### src/rtl/rat_reduce.sv
// Reduces a signed rational num/den to lowest terms. A binary GCD runs first,
// then two restoring dividers produce |num|/g and den/g together.
module rat_reduce #(
   parameter int WIDTH = 32
) (
   input  logic             clk,
   input  logic             rst,
   input  logic             in_valid,
   output logic             in_ready,
   input  logic [WIDTH-1:0] in_num,
   input  logic [WIDTH-1:0] in_den,
   output logic             out_valid,
   input  logic             out_ready,
   output logic [WIDTH-1:0] out_num,
   output logic [WIDTH-1:0] out_den,
   output logic             out_err
);
   localparam int KW = $clog2(WIDTH) + 1;
   localparam logic [KW-1:0]    K_ONE = KW'(1);
   localparam logic [KW-1:0]    LAST  = KW'(WIDTH - 1);
   localparam logic [WIDTH-1:0] ONE   = WIDTH'(1);

   typedef enum logic [1:0] {IDLE, GCD, DIV, DONE} state_t;

   state_t           state_q;
   logic             sign_q;
   logic [WIDTH-1:0] a_q, b_q, g_q;
   logic [KW-1:0]    k_q, cnt_q;
   logic [WIDTH-1:0] dvd_num_q, dvd_den_q, rem_num_q, rem_den_q;
   logic [WIDTH-1:0] dvd_num_d, dvd_den_d, rem_num_d, rem_den_d;
   logic [WIDTH-1:0] out_num_q, out_den_q;
   logic             out_valid_q, out_err_q;
   logic [WIDTH:0]   trial_num, trial_den;
   logic             fit_num, fit_den;
   logic [WIDTH-1:0] abs_in;

   // Dividend registers shift left while quotient bits enter at the LSB, so
   // after WIDTH steps they hold the quotients.
   always_comb begin
      abs_in    = in_num[WIDTH-1] ? (~in_num + ONE) : in_num;
      trial_num = {rem_num_q, dvd_num_q[WIDTH-1]};
      trial_den = {rem_den_q, dvd_den_q[WIDTH-1]};
      fit_num   = trial_num >= {1'b0, g_q};
      fit_den   = trial_den >= {1'b0, g_q};
      rem_num_d = fit_num ? WIDTH'(trial_num - {1'b0, g_q}) : trial_num[WIDTH-1:0];
      rem_den_d = fit_den ? WIDTH'(trial_den - {1'b0, g_q}) : trial_den[WIDTH-1:0];
      dvd_num_d = {dvd_num_q[WIDTH-2:0], fit_num};
      dvd_den_d = {dvd_den_q[WIDTH-2:0], fit_den};
   end

   always_ff @(posedge clk or posedge rst) begin
      if (rst) begin
         state_q     <= IDLE;
         sign_q      <= 1'b0;
         a_q         <= '0;
         b_q         <= '0;
         g_q         <= '0;
         k_q         <= '0;
         cnt_q       <= '0;
         dvd_num_q   <= '0;
         dvd_den_q   <= '0;
         rem_num_q   <= '0;
         rem_den_q   <= '0;
         out_num_q   <= '0;
         out_den_q   <= '0;
         out_valid_q <= 1'b0;
         out_err_q   <= 1'b0;
      end else begin
         case (state_q)
            IDLE: begin
               if (in_valid) begin
                  sign_q    <= in_num[WIDTH-1];
                  a_q       <= abs_in;
                  b_q       <= in_den;
                  k_q       <= '0;
                  dvd_num_q <= abs_in;
                  dvd_den_q <= in_den;
                  rem_num_q <= '0;
                  rem_den_q <= '0;
                  if (in_den == '0) begin
                     out_num_q   <= in_num;
                     out_den_q   <= '0;
                     out_err_q   <= 1'b1;
                     out_valid_q <= 1'b1;
                     state_q     <= DONE;
                  end else begin
                     state_q <= GCD;
                  end
               end
            end
            GCD: begin
               if (a_q == '0 || b_q == '0) begin
                  g_q     <= (a_q | b_q) << k_q;
                  cnt_q   <= '0;
                  state_q <= DIV;
               end else if (!a_q[0] && !b_q[0]) begin
                  a_q <= a_q >> 1;
                  b_q <= b_q >> 1;
                  k_q <= k_q + K_ONE;
               end else if (!a_q[0]) begin
                  a_q <= a_q >> 1;
               end else if (!b_q[0]) begin
                  b_q <= b_q >> 1;
               end else if (a_q >= b_q) begin
                  a_q <= a_q - b_q;
               end else begin
                  b_q <= b_q - a_q;
               end
            end
            DIV: begin
               rem_num_q <= rem_num_d;
               rem_den_q <= rem_den_d;
               dvd_num_q <= dvd_num_d;
               dvd_den_q <= dvd_den_d;
               cnt_q     <= cnt_q + K_ONE;
               if (cnt_q == LAST) begin
                  out_num_q   <= sign_q ? (~dvd_num_d + ONE) : dvd_num_d;
                  out_den_q   <= dvd_den_d;
                  out_err_q   <= 1'b0;
                  out_valid_q <= 1'b1;
                  state_q     <= DONE;
               end
            end
            DONE: begin
               if (out_ready) begin
                  out_valid_q <= 1'b0;
                  state_q     <= IDLE;
               end
            end
            default: state_q <= IDLE;
         endcase
      end
   end

`ifndef SYNTHESIS
   // g divides both operands, so a nonzero remainder means the GCD went wrong.
   always_ff @(posedge clk) begin
      if (!rst && state_q == DIV && cnt_q == LAST)
         assert (rem_num_d == '0 && rem_den_d == '0);
   end
`endif

   assign in_ready  = (state_q == IDLE);
   assign out_valid = out_valid_q;
   assign out_num   = out_num_q;
   assign out_den   = out_den_q;
   assign out_err   = out_err_q;
endmodule

### config.mk
export PLATFORM = asap7
export DESIGN_NAME = rat_reduce
export DESIGN_NICKNAME = d
export VERILOG_FILES = /design/src/rtl/rat_reduce.sv
export SDC_FILE = /design/constraint.sdc
export NUM_CORES = 1
export LEC_CHECK = 0
export ABC_AREA = 1
export BUFFER_PORTS_ARGS = -buffer_cell BUFx2_ASAP7_75t_R
export CAP_MARGIN = 40
export CORE_MARGIN = 2
export CORE_UTILIZATION = 36
export CORNER = TC
export DETAILED_ROUTE_END_ITERATION = 10
export GPL_ROUTABILITY_DRIVEN = 0
export SYNTH_ARGS = -nofsm -noshare
export SYNTH_HDL_FRONTEND = slang
export SYNTH_SLANG_ARGS = --single-unit
### constraint.sdc
# times in ps, capacitances in fF
create_clock -name clk -period 1190 [get_ports clk]
set_input_delay 238 -clock clk [delete_from_list [all_inputs] [get_ports clk]]
set_output_delay 238 -clock clk [all_outputs]
set_load 1 [all_outputs]
# Yosys cells after proc, flatten, opt, wreduce, memory -nomap -nowiden
# Index checks and enable logic that the tools add are counted.
[op_classes]
multipliers = 0
addsub = 8
magnitude_cmp = 3
n_shift = 1
n_mux = 50
eq_ne = 15
n_div = 0
reduce_logical = 24
bitwise_logic = 3
[op_table]
columns = ["operator", "count"]
rows = [
  ["$mux 32", 23],
  ["$pmux 32 s2", 8],
  ["$sub 32x32->32", 4],
  ["$logic_not 32->1", 3],
  ["$ge 33x32->1", 2],
  ["$add 32x1->32 const B", 2],
  ["$not 32->32", 2],
  ["$ge 32x32->1", 1],
  ["$or 32x32->32", 1],
  ["$shl 32x6->32", 1],
  ["$mux 6", 4],
  ["$pmux 6 s2", 2],
  ["$reduce_and 4->1", 4],
  ["$reduce_and 5->1", 3],
  ["$add 6x1->6 const B", 2],
  ["$ne 2x2->1 const B", 6],
  ["$ne 4x4->1 const B", 3],
  ["$mux 2", 5],
  ["$pmux 2 s4", 1],
  ["$reduce_and 2->1", 4],
  ["$eq 6x5->1 const B", 1],
  ["$reduce_bool 2->1", 3],
  ["$mux 1", 5],
  ["$eq 2x2->1 const B", 2],
  ["other kinds (11)", 12],
]
[totals]
input_bits = 68
ram_bits = 0
ff_bits = 305
latch_bits = 0
romBits = 0
output_inout_bits = 67
memories = 0
wordCells = 121

# Longest topological paths before layout
# Gate-level depths: netlist of the first run.
[depth]
depth_word = 7
depth_mapped = 16
depth_no_buf = 15

# Worst setup path after synthesis of the first run
# OpenSTA, ideal clock, no wires.
[synth_path]
kind = "input port to flip-flop"
startpoint = "input in_num[0]"
endpoint = "register dvd_num_q[24]"
slack_ps = 647.1
arrival_ps = 514.5
cell_stages = 11
t_required_ps = 1161.6
n_path_buf = 0
setup_ps = 28.4
cell_sequence = "NOR2x1 NAND3x1 NOR3x1 NAND3x1 NOR3x1 NAND3x1 NOR2x1 AOI21x1 XOR2x2 AOI21x1 OAI21x1"
[synth_via]
elab_chain_cells = 5
[synth_lines]
columns = ["element", "line_no", "source"]
rows = [
  ["start, declared", "10", "input logic [WIDTH-1:0] in_num,"],
  ["$not 32->32", "40", "abs_in = in_num[WIDTH-1] ? (~in_num + ONE) : in_num;"],
  ["$add 32x1->32", "40", ""],
  ["$mux 32", "40", ""],
  ["$mux 32", "71", "if (in_valid) begin"],
  ["$pmux 32 s2", "69", "case (state_q)"],
  ["end signal, assigned", "76", "dvd_num_q <= abs_in;"],
  ["end signal, assigned", "113", "dvd_num_q <= dvd_num_d;"],
  ["end, declared", "29", "logic [WIDTH-1:0] dvd_num_q, dvd_den_q, rem_num_q, rem_den_q;"],
]
# Every way passes these cells. The select of a mux whose other input is x is not followed.
# A chain may end at the register's enable or synchronous reset.

# Worst setup path in the final report of the first run
[layout_path]
startpoint = "register state_q[0]"
endpoint = "register out_den_q[8], in the netlist out_den[8]"
[layout_via]
elab_chain_cells = 3
elab_cells_between_ends = 8
cone_classes = "eq/ne: 4; mux: 1; reduce/logical: 3"
[layout_lines]
columns = ["element", "line_no", "source"]
rows = [
  ["start, declared", "25", "state_t state_q;"],
  ["start signal, assigned", "53", "state_q <= IDLE;"],
  ["start signal, assigned", "85", "state_q <= DONE;"],
  ["start signal, assigned", "87", "state_q <= GCD;"],
  ["$eq 2x2->1 or $logic_not 2->1 (tied branches)", "69", ""],
  ["$ne 2x2->1 (no line) (tied with other cells)", "--", ""],
  ["$reduce_and 4->1 (no line)", "--", ""],
  ["end signal, assigned", "118", "out_den_q <= dvd_den_d;"],
  ["end, declared", "31", "logic [WIDTH-1:0] out_num_q, out_den_q;"],
]
# Several ways; a longest one is shown, not always the timed one.

==> flow_summary.yaml, run 1 <==
grt:
  grt_max_degree: 116
  grt_remaining_overflow: 0
  first_global_vias: 28200
  grt_use_total_pct: 9.51
  grt_pass1_wl_um: 17300
floorplan:
  rows: 125
  start_util_pct: 36.5
  ios: 135
  core_area_mm2: 0.00115
  die_y_um: 38.1
  fp.dieW_um: 38.1
  die_area_mm2: 0.00145
power:
  power_frac_comb_pct: 7.8
  power_frac_seq_pct: 38.7
  p_switching_mw: 0.149
  ir_worst_vdd_mv: 0.869
  powerDensity_mw_per_mm2: 1100
  clkPwrFrac_pct: 53.4
  p_leak_nw: 445
  internal-power_mw: 0.346
  power_switching_share_pct: 30.1
synthesis:
  synth.avg_cell_area_um2: 0.119
  yosysWarnings: 1
  synthesis.area_um2: 420
  yosysSeqAreaShare_pct: 27.6
  async_flop_share_pct: 100
  yosysUniqueCellTypes: 39
  ys_seq_elements: 305
  synthCells: 3534
  synth-main-ff-cell: "DFFASRHQNx1"
finish:
  layout_commonest_cell: "AO21x1"
  insertedDiodeCount: 0
  layout_common_cells: "530 x AO21x1, 458 x INVx1, 385 x NOR2x1, 305 x DFFASRHQNx1, 305 x TIEHIx1"
  final_nets: 3902
  drive_gt1_share_pct: 20.6
  n_fill_cell: 6102
  fin_area_um2: 450
  postLayoutCoreUtil_pct: 39.2
  area_growth_pct: 7.32
job:
  maxCapViolCount: 0
clocking:
  root_buffer: "BUFx8"
  cts_hold_buffers: 0
  cts_tree: "done"
  clkLatencyLatePin_ps: 102
  cts_num_sinks: 305
  cts_inserted_buffers: 21
  cts_resized: 0
  post-cts-setup-buffers: 0
  htreeDepth: 1
  clockBufferDepth: 3
  clk_pin_slew_ps: 15
routing:
  wirelength_um: 11900
  drcViolationCount: 0
  drt-wirelength-per-cell_um: 2.86
  first_pass_iters: 4
  drt-initial-drc-count: 719
  via_per_inst: 7.87
  vias: 32700
  ant_nets: 0
timing:
  maxSlewHeadroom_pct: 22.1
  setup_tns_ps: 0
  slew_violations: 0
  fin_skew_ps: 15.0
  hold_violations: 0
  rsz0062_at_grt: "false"
  fin_crit_sh_pct: 67.1
  max_clock_freq_mhz: 1250
  period_minus_slack_ps: 799
  worst_pin_slew_ps: 249
  setup_viol: 0
critical_path:
  cp.arrival_ps: 888
  cp_slowest_cell: "DFFASRHQNx1"
  rrSetupSlack_ps: 391
  cp.required_ps: 1279
  rr_endpoint: "out_den[8]"
  worstSetupEndpointType: "register"
  worstSetupPathType: "register to register"
  cp_common_cell: "BUFx3"
  cp_cell_sequence: "BUFx3 -> AND3x1 -> AO21x1 -> BUFx3 -> AND2x2 -> INVx2 -> BUFx3 -> AO21x1"
  reg2reg_depth: 8
  setup.worst_path.start_class: "register"
  r2r-start: "state_q[0]"
  max_stage_delay_ps: 163
  cp_max_fo: 48
  cp-startpoint: "state_q[0]"
worst_hold_path:
  worstHoldPathCells: 1
  hp-class: "register to register"
  holdCritStartpoint: "out_valid"
  whs_endpoint: "out_valid"
placement:
  post-dp-hpwl_um: 9340
  port_buffers: 134
  dpl_cell_area_um2: 440
status:
  status: "finished clean"
-- cell usage after synthesis, types with 2 or more instances --
| cell | instances | area, um2 |
|---|---|---|
| AND2x2 | 168 | 14.7 |
| AND2x4 | 3 | 0.437 |
| AND3x1 | 174 | 15.2 |
| AND4x1 | 29 | 2.96 |
| AND5x1 | 5 | 0.583 |
| AO21x1 | 530 | 46.4 |
| AO221x1 | 17 | 2.48 |
| AO22x1 | 4 | 0.525 |
| AO32x1 | 31 | 3.62 |
| AOI21x1 | 203 | 23.7 |
| AOI221x1 | 8 | 1.63 |
| AOI22x1 | 20 | 2.92 |
| BUFx2 | 175 | 12.8 |
| BUFx3 | 14 | 1.22 |
| BUFx4f | 4 | 0.467 |
| BUFx6f | 4 | 0.583 |
| DFFASRHQNx1 | 305 | 116 |
| FAx1 | 3 | 0.612 |
| INVx1 | 464 | 20.3 |
| INVx2 | 2 | 0.117 |
| MAJx2 | 5 | 0.656 |
| NAND2x1 | 224 | 19.6 |
| NAND3x1 | 43 | 6.90 |
| NOR2x1 | 385 | 33.7 |
| NOR2x2 | 6 | 0.875 |
| NOR3x1 | 9 | 1.44 |
| OA211x2 | 7 | 0.816 |
| OA21x2 | 144 | 14.7 |
| OAI21x1 | 173 | 20.2 |
| OAI22x1 | 76 | 11.1 |
| OR2x2 | 19 | 1.66 |
| OR3x1 | 35 | 3.06 |
| OR4x1 | 14 | 1.43 |
| OR5x1 | 2 | 0.233 |
| XNOR2x2 | 73 | 11.7 |
| XOR2x2 | 153 | 24.5 |
-- power by group through the flow --
stage	Clock (mW)	Sequential, mW	Combinational, mW
detailed placement	0	0.197	0.0380
global route	0.278	0.192	0.0409
floorplan	0	0.199	0.0254
CTS	0.268	0.192	0.0381
global placement	0	0.197	0.0380
finish	0.265	0.192	0.0388
-- worst max path at each step --
stage | endpoint | cells past startpoint | slack [ps]
global route | out_den[13] | 8 | 380
detailed placement | out_num[4] | 10 | 398
global placement | out_num[4] | 10 | 398
finish | out_den[8] | 8 | 391
CTS | out_num[4] | 10 | 408
floorplan | a_q[0] | 1 | 107
-- critical path: cells and delay by family (launching register included) --
family / cells / cell delay, ps
buf+inv: 4 / 273
simple gates: 2 / 184
flops: 1 / 163
compound gates: 2 / 86
-- area by class of cell --
type | instances | area, um2 | share of cell area, %
Tap cell | 313 | 9.13 | 2.03
Sequential cell | 305 | 116 | 25.7
Multi-Input combinational cell | 2564 | 268 | 59.6
Clock inverter | 7 | 0.700 | 0.155
Inverter | 466 | 20.6 | 4.56
Tie cell | 305 | 13.3 | 2.96
Timing Repair Buffer | 168 | 14.6 | 3.24
Clock buffer | 31 | 7.99 | 1.77
-- flip-flops by register name, summed over array words and instances (netlist names), 32 cells and up --
signal and flops:
a_q 32, b_q 32, dvd_den_q 32, dvd_num_q 32, g_q 32, out_den 32
out_num 32, rem_den_q 32, rem_num_q 32
-- per-layer routing --
layer	GRT usage, %	routed length, um	vias up
M7	0	0	-
M6	0	0	0
M5	1.32	280	0
M4	2.02	1080	214
M3	20.5	6100	1821
M2	22.0	4460	18600
M1	-	-	12000
-- kinds of logic after synthesis --
logic type	Yosys count	synth area share [%]
adder cells (fa/ha/maj)	8	0.302
other	1	0.0104
XOR/XNOR	226	8.64
buffers and inverters	664	8.47
AO/OA/AOI/OAI	1214	30.5
flip-flops	305	27.6
AND/OR/NAND/NOR	1116	24.5
-- per-stage QoR --
stage          worst slack (ps)  std cells  hold WS (ps)  power [mW]
5_1_grt                     380       4159          58.8       0.510
2_1_floorplan               107       3838          54.7       0.224
3_5_place_dp                398       4118          57.2       0.235
6_report                    391       4159          57.1       0.496
4_1_cts                     408       4156          56.9       0.498
3_3_place_gp                398       4116          56.1       0.235
Power figures use the tool's default switching activity.
==> inputs of run 2 (changes only) <==
==> constraint.sdc (replaced) <==
# times in ps, capacitances in fF
create_clock -name clk -period 650 [get_ports clk]
set_input_delay 130 -clock clk [delete_from_list [all_inputs] [get_ports clk]]
set_output_delay 130 -clock clk [all_outputs]
set_load 1 [all_outputs]
==> flow_summary.yaml, run 2 (synthesis gave the netlist of run 1 again) <==
placement:
  dpl_cell_area_um2: 442
  post-dp-hpwl_um: 9530
  place_inst: 4136
  place_ws_ps: 114
  port_buffers: 134
critical_path:
  cp.required_ps: 739
  setup.worst_path.start_class: "register"
  cp.arrival_ps: 645
  rr_endpoint: "b_q[14]"
  worstSetupEndpointType: "register"
  cp_common_cell: "OAI21x1"
  path_buf_inv: 3
  cp_slowest_cell: "DFFASRHQNx1"
  max_stage_delay_ps: 82
  r2r-start: "a_q[1]"
  cp_cell_sequence: "INVx1 -> NAND2x1 -> OAI21x1 -> INVx1 -> OAI21x1 -> AOI21x1 -> OAI21x1 -> AOI21x1 -> OAI21x1 -> AOI21x1 -> NOR2x2 -> NOR2x2 -> BUFx6f -> NOR2x1 -> AO21x1"
  reg2reg_depth: 15
  cp_max_fo: 27
  rrSetupSlack_ps: 94
  crit_family: "compound AO/OA/AOI/OAI gates"
  crit_end: "b_q[14]"
  cp-startpoint: "a_q[1]"
  critical_path_depth: 15
  worstSetupPathType: "register to register"
grt:
  grt_pass1_wl_um: 17600
  first_global_vias: 28400
  grt_max_degree: 103
  grt_use_total_pct: 9.71
  grt_remaining_overflow: 0
clocking:
  root_buffer: "BUFx8"
  cts_hold_buffers: 0
  htreeDepth: 1
  clockBufferDepth: 3
  cts_num_sinks: 305
  clkLatencyLatePin_ps: 102
  cts_tree: "done"
  clk_pin_slew_ps: 17
  cts_resized: 0
  post-cts-setup-buffers: 0
  cts_inserted_buffers: 22
timing:
  hold_violations: 0
  timing.final.ws_setup_ps: 94.4
  worst_pin_slew_ps: 326
  period_minus_slack_ps: 556
  whs_ps: 39.0
  setup_viol: 0
  max_clock_freq_mhz: 1800
  rsz0062_at_grt: "false"
  maxSlewHeadroom_pct: -1.92
  fin_skew_ps: 13.8
  slew_violations: 14
  fin_crit_sh_pct: 85.5
  setup_tns_ps: 0
floorplan:
  ios: 135
  core_area_mm2: 0.00115
  die_area_mm2: 0.00145
  die_y_um: 38.1
  fp.dieW_um: 38.1
  start_util_pct: 36.5
  rows: 125
finish:
  seq_area_um2: 116
  layout_common_cells: "530 x AO21x1, 458 x INVx1, 385 x NOR2x1, 305 x DFFASRHQNx1, 305 x TIEHIx1"
  layout_commonest_cell: "AO21x1"
  area_growth_pct: 7.46
  fin_area_um2: 451
  fin_cells: 4174
  final_nets: 3918
  postLayoutCoreUtil_pct: 39.2
  multiInputGateArea_um2: 268
  insertedDiodeCount: 0
  drive_gt1_share_pct: 20.9
  n_fill_cell: 6125
worst_hold_path:
  hp-class: "input port to async pin"
power:
  clkPwrFrac_pct: 53.6
  ir_worst_vdd_mv: 1.62
  power_frac_comb_pct: 7.6
  power_frac_seq_pct: 38.8
  power_switching_share_pct: 31.6
  total_power_mw: 0.907
  p_leak_nw: 445
  powerDensity_mw_per_mm2: 2010
  p_switching_mw: 0.287
  internal-power_mw: 0.620
routing:
  via_per_inst: 7.92
  drt-initial-drc-count: 772
  first_pass_iters: 4
  m4_length_um: 1100
  ant_nets: 0
  m2_length_um: 4560
  wl_m3_um: 6170
  wirelength_um: 12200
  drt-wirelength-per-cell_um: 2.91
  drcViolationCount: 0
  vias: 33100
job:
  maxCapViolCount: 0
status:
  status: "finished with violations"
  violations: "max-slew violations"
-- run 2: changes by cell type in the layout (fill, tap and decap cells not counted), moves of 2 or more --
cell	change
INVx4	+3
BUFx16f	-2
BUFx24	-2
INVx5	-2
BUFx8	-2
BUFx6f	+9
BUFx3	+13
BUFx10	-5
-- run 2: power by group through the flow --
| stage | logic (mW) | registers (mW) | clock network [mW] |
|---|---|---|---|
| 6_report | 0.0694 | 0.352 | 0.486 |
| 5_1_grt | 0.0735 | 0.351 | 0.508 |
| 4_1_cts | 0.0693 | 0.352 | 0.491 |
| 3_5_place_dp | 0.0693 | 0.361 | 0 |
| 3_3_place_gp | 0.0691 | 0.361 | 0 |
| 2_1_floorplan | 0.0462 | 0.362 | 0 |
-- run 2: worst min path at each step --
stage	end	cells after the start	startpoint	slack, ps
after floorplan	rem_num_q[31]	1	rem_num_q[31]	55
after global placement	rem_num_q[31]	1	rem_num_q[31]	57
after detailed placement	rem_den_q[31]	1	rem_den_q[31]	58
after CTS	out_num[25]	2	rst	36
after global routing	out_num[25]	2	rst	33
final	out_num[25]	2	rst	39
-- run 2: cell type report --
class	count	area share, %
Timing Repair Buffer	183	3.28
Clock inverter	11	0.372
Tap cell	313	2.02
Clock buffer	27	1.63
Multi-Input combinational cell	2564	59.5
Tie cell	305	2.96
Sequential cell	305	25.6
Inverter	466	4.57
-- run 2: layer usage --
metal,global-route usage (%),share of wire (%)
M7,0,0
M6,0,0
M5,1.59,2.6
M4,1.97,9.0
M3,20.6,51
M2,22.7,38
==> inputs of run 3 (changes only) <==
--- a/config.mk
+++ b/config.mk
@@ -6,7 +6,7 @@
 export NUM_CORES = 1
 export LEC_CHECK = 0
 export ABC_AREA = 1
-export BUFFER_PORTS_ARGS = -buffer_cell BUFx2_ASAP7_75t_R
+export BUFFER_PORTS_ARGS = -buffer_cell BUFx3_ASAP7_75t_R
 export CAP_MARGIN = 40
 export CORE_MARGIN = 2
 export CORE_UTILIZATION = 36
==> flow_summary.yaml, run 3 (synthesis gave the netlist of run 1 again) <==
clocking:
  cts_inserted_buffers: 21
  root_buffer: "BUFx8"
  htreeDepth: 1
  clkLatencyLatePin_ps: 100
  clk_pin_slew_ps: 18
  post-cts-setup-buffers: 0
  cts_num_sinks: 305
  cts_tree: "done"
  cts_resized: 0
  clockBufferDepth: 3
  cts_hold_buffers: 0
finish:
  final_nets: 3920
  postLayoutCoreUtil_pct: 39.4
  drive_gt1_share_pct: 20.9
  area_growth_pct: 8.04
  layout_common_cells: "530 x AO21x1, 458 x INVx1, 385 x NOR2x1, 305 x DFFASRHQNx1, 305 x TIEHIx1"
  fin_cells: 4174
  n_fill_cell: 6031
  insertedDiodeCount: 0
  layout_commonest_cell: "AO21x1"
timing:
  fin_skew_ps: 15.0
  period_minus_slack_ps: 554
  hold_violations: 0
  setup_viol: 0
  setup_tns_ps: 0
  fin_crit_sh_pct: 85.3
  slew_violations: 0
  rsz0062_at_grt: "false"
  worst_pin_slew_ps: 248
  max_clock_freq_mhz: 1800
  maxSlewHeadroom_pct: 22.5
  whs_ps: 46.7
power:
  p_switching_mw: 0.275
  p_leak_nw: 455
  ir_worst_vdd_mv: 2.58
  power_frac_seq_pct: 39.3
  power_switching_share_pct: 30.8
  powerDensity_mw_per_mm2: 1970
  clkPwrFrac_pct: 52.5
  internal-power_mw: 0.619
  power_frac_comb_pct: 8.2
critical_path:
  cp-startpoint: "b_q[12]"
  worstSetupPathType: "register to register"
  crit_family: "simple AND/OR/NAND/NOR gates"
  cp.required_ps: 739
  cp_cell_sequence: "XOR2x2 -> NOR2x1 -> AND2x4 -> AND2x4 -> INVx1 -> OAI21x1 -> AOI21x1 -> OAI21x1 -> AOI21x1 -> NOR2x2 -> NOR2x2 -> BUFx6f -> NOR2x1 -> AO21x1"
  rrSetupSlack_ps: 96
  worstSetupEndpointType: "register"
  setup.worst_path.start_class: "register"
  max_stage_delay_ps: 87
  cp_max_fo: 25
  cp_slowest_cell: "DFFASRHQNx1"
  r2r-start: "b_q[12]"
  cp.arrival_ps: 644
  path_buf_inv: 2
grt:
  grt_max_degree: 81
  grt_use_total_pct: 9.72
  first_global_vias: 28800
  grt_remaining_overflow: 0
  grt_pass1_wl_um: 17600
floorplan:
  die_area_mm2: 0.00145
  start_util_pct: 36.5
  fp.dieW_um: 38.1
  core_area_mm2: 0.00115
  ios: 135
  rows: 125
  die_y_um: 38.1
routing:
  vias: 32900
  via_per_inst: 7.89
  wirelength_um: 12100
  drt-initial-drc-count: 715
  ant_nets: 0
  drt-wirelength-per-cell_um: 2.90
  first_pass_iters: 4
  drcViolationCount: 0
status:
  status: "finished clean"
placement:
  post-dp-hpwl_um: 9520
  port_buffers: 134
  place_inst: 4136
job:
  maxCapViolCount: 0
worst_hold_path:
  hp-class: "input port to async pin"
[run 3: power by group through the flow]
stage               Sequential, mW  Combinational [mW]  Clock [mW]
floorplan                    0.362              0.0462           0
global placement             0.361              0.0721           0
detailed placement           0.361              0.0730           0
CTS                          0.352              0.0731       0.475
global route                 0.351              0.0773       0.493
finish                       0.352              0.0732       0.470
[run 3: per-layer routing]
metal	global-route usage, %	up-vias	wire, um	share of wire [%]
M1	-	12100	-	-
M2	22.6	18700	4550	38
M3	20.7	1879	6100	50
M4	1.92	237	1070	8.8
M5	1.74	4	380	3.1
M6	0.00847	0	0	0
M7	0	-	0	0
[run 3: worst paths after layout]
kind,end,depth (start not counted)
max in group asynchronous,rem_den_q[8],4
worst min-delay path,out_num[4],2
worst min register to register,rem_num_q[31],1
min in group clk,rem_num_q[31],1
worst max register to register,b_q[9],14
worst max-delay path,b_q[9],14
[run 3: worst register-to-register path: cells and delay by family (launching register included)]
family	cells	stage delay [ps]
compound gates	5	145
xor+xnor	1	55
buf+inv	2	58
flops	1	87
simple gates	6	198
[run 3: through the flow]
step | setup slack (ps) | total power [mW] | cell area (um2)
2_1_floorplan | 106 | 0.408 | 433
3_3_place_gp | 115 | 0.433 | 444
3_5_place_dp | 111 | 0.434 | 444
4_1_cts | 105 | 0.900 | 452
5_1_grt | 80.8 | 0.921 | 453
6_report | 95.5 | 0.894 | 453
[run 3: layout make-up]
cell class                 count  area, um2  share of cell area [%]
clock inverter                 8      0.802                   0.177
inverter                     466       20.6                    4.55
tap                          313       9.13                    2.01
sequential                   305        116                    25.5
multi-input combinational   2564        268                    59.2
tie                          305       13.3                    2.94
timing repair buffer         186       18.1                    3.99
clock buffer                  27       7.36                    1.62
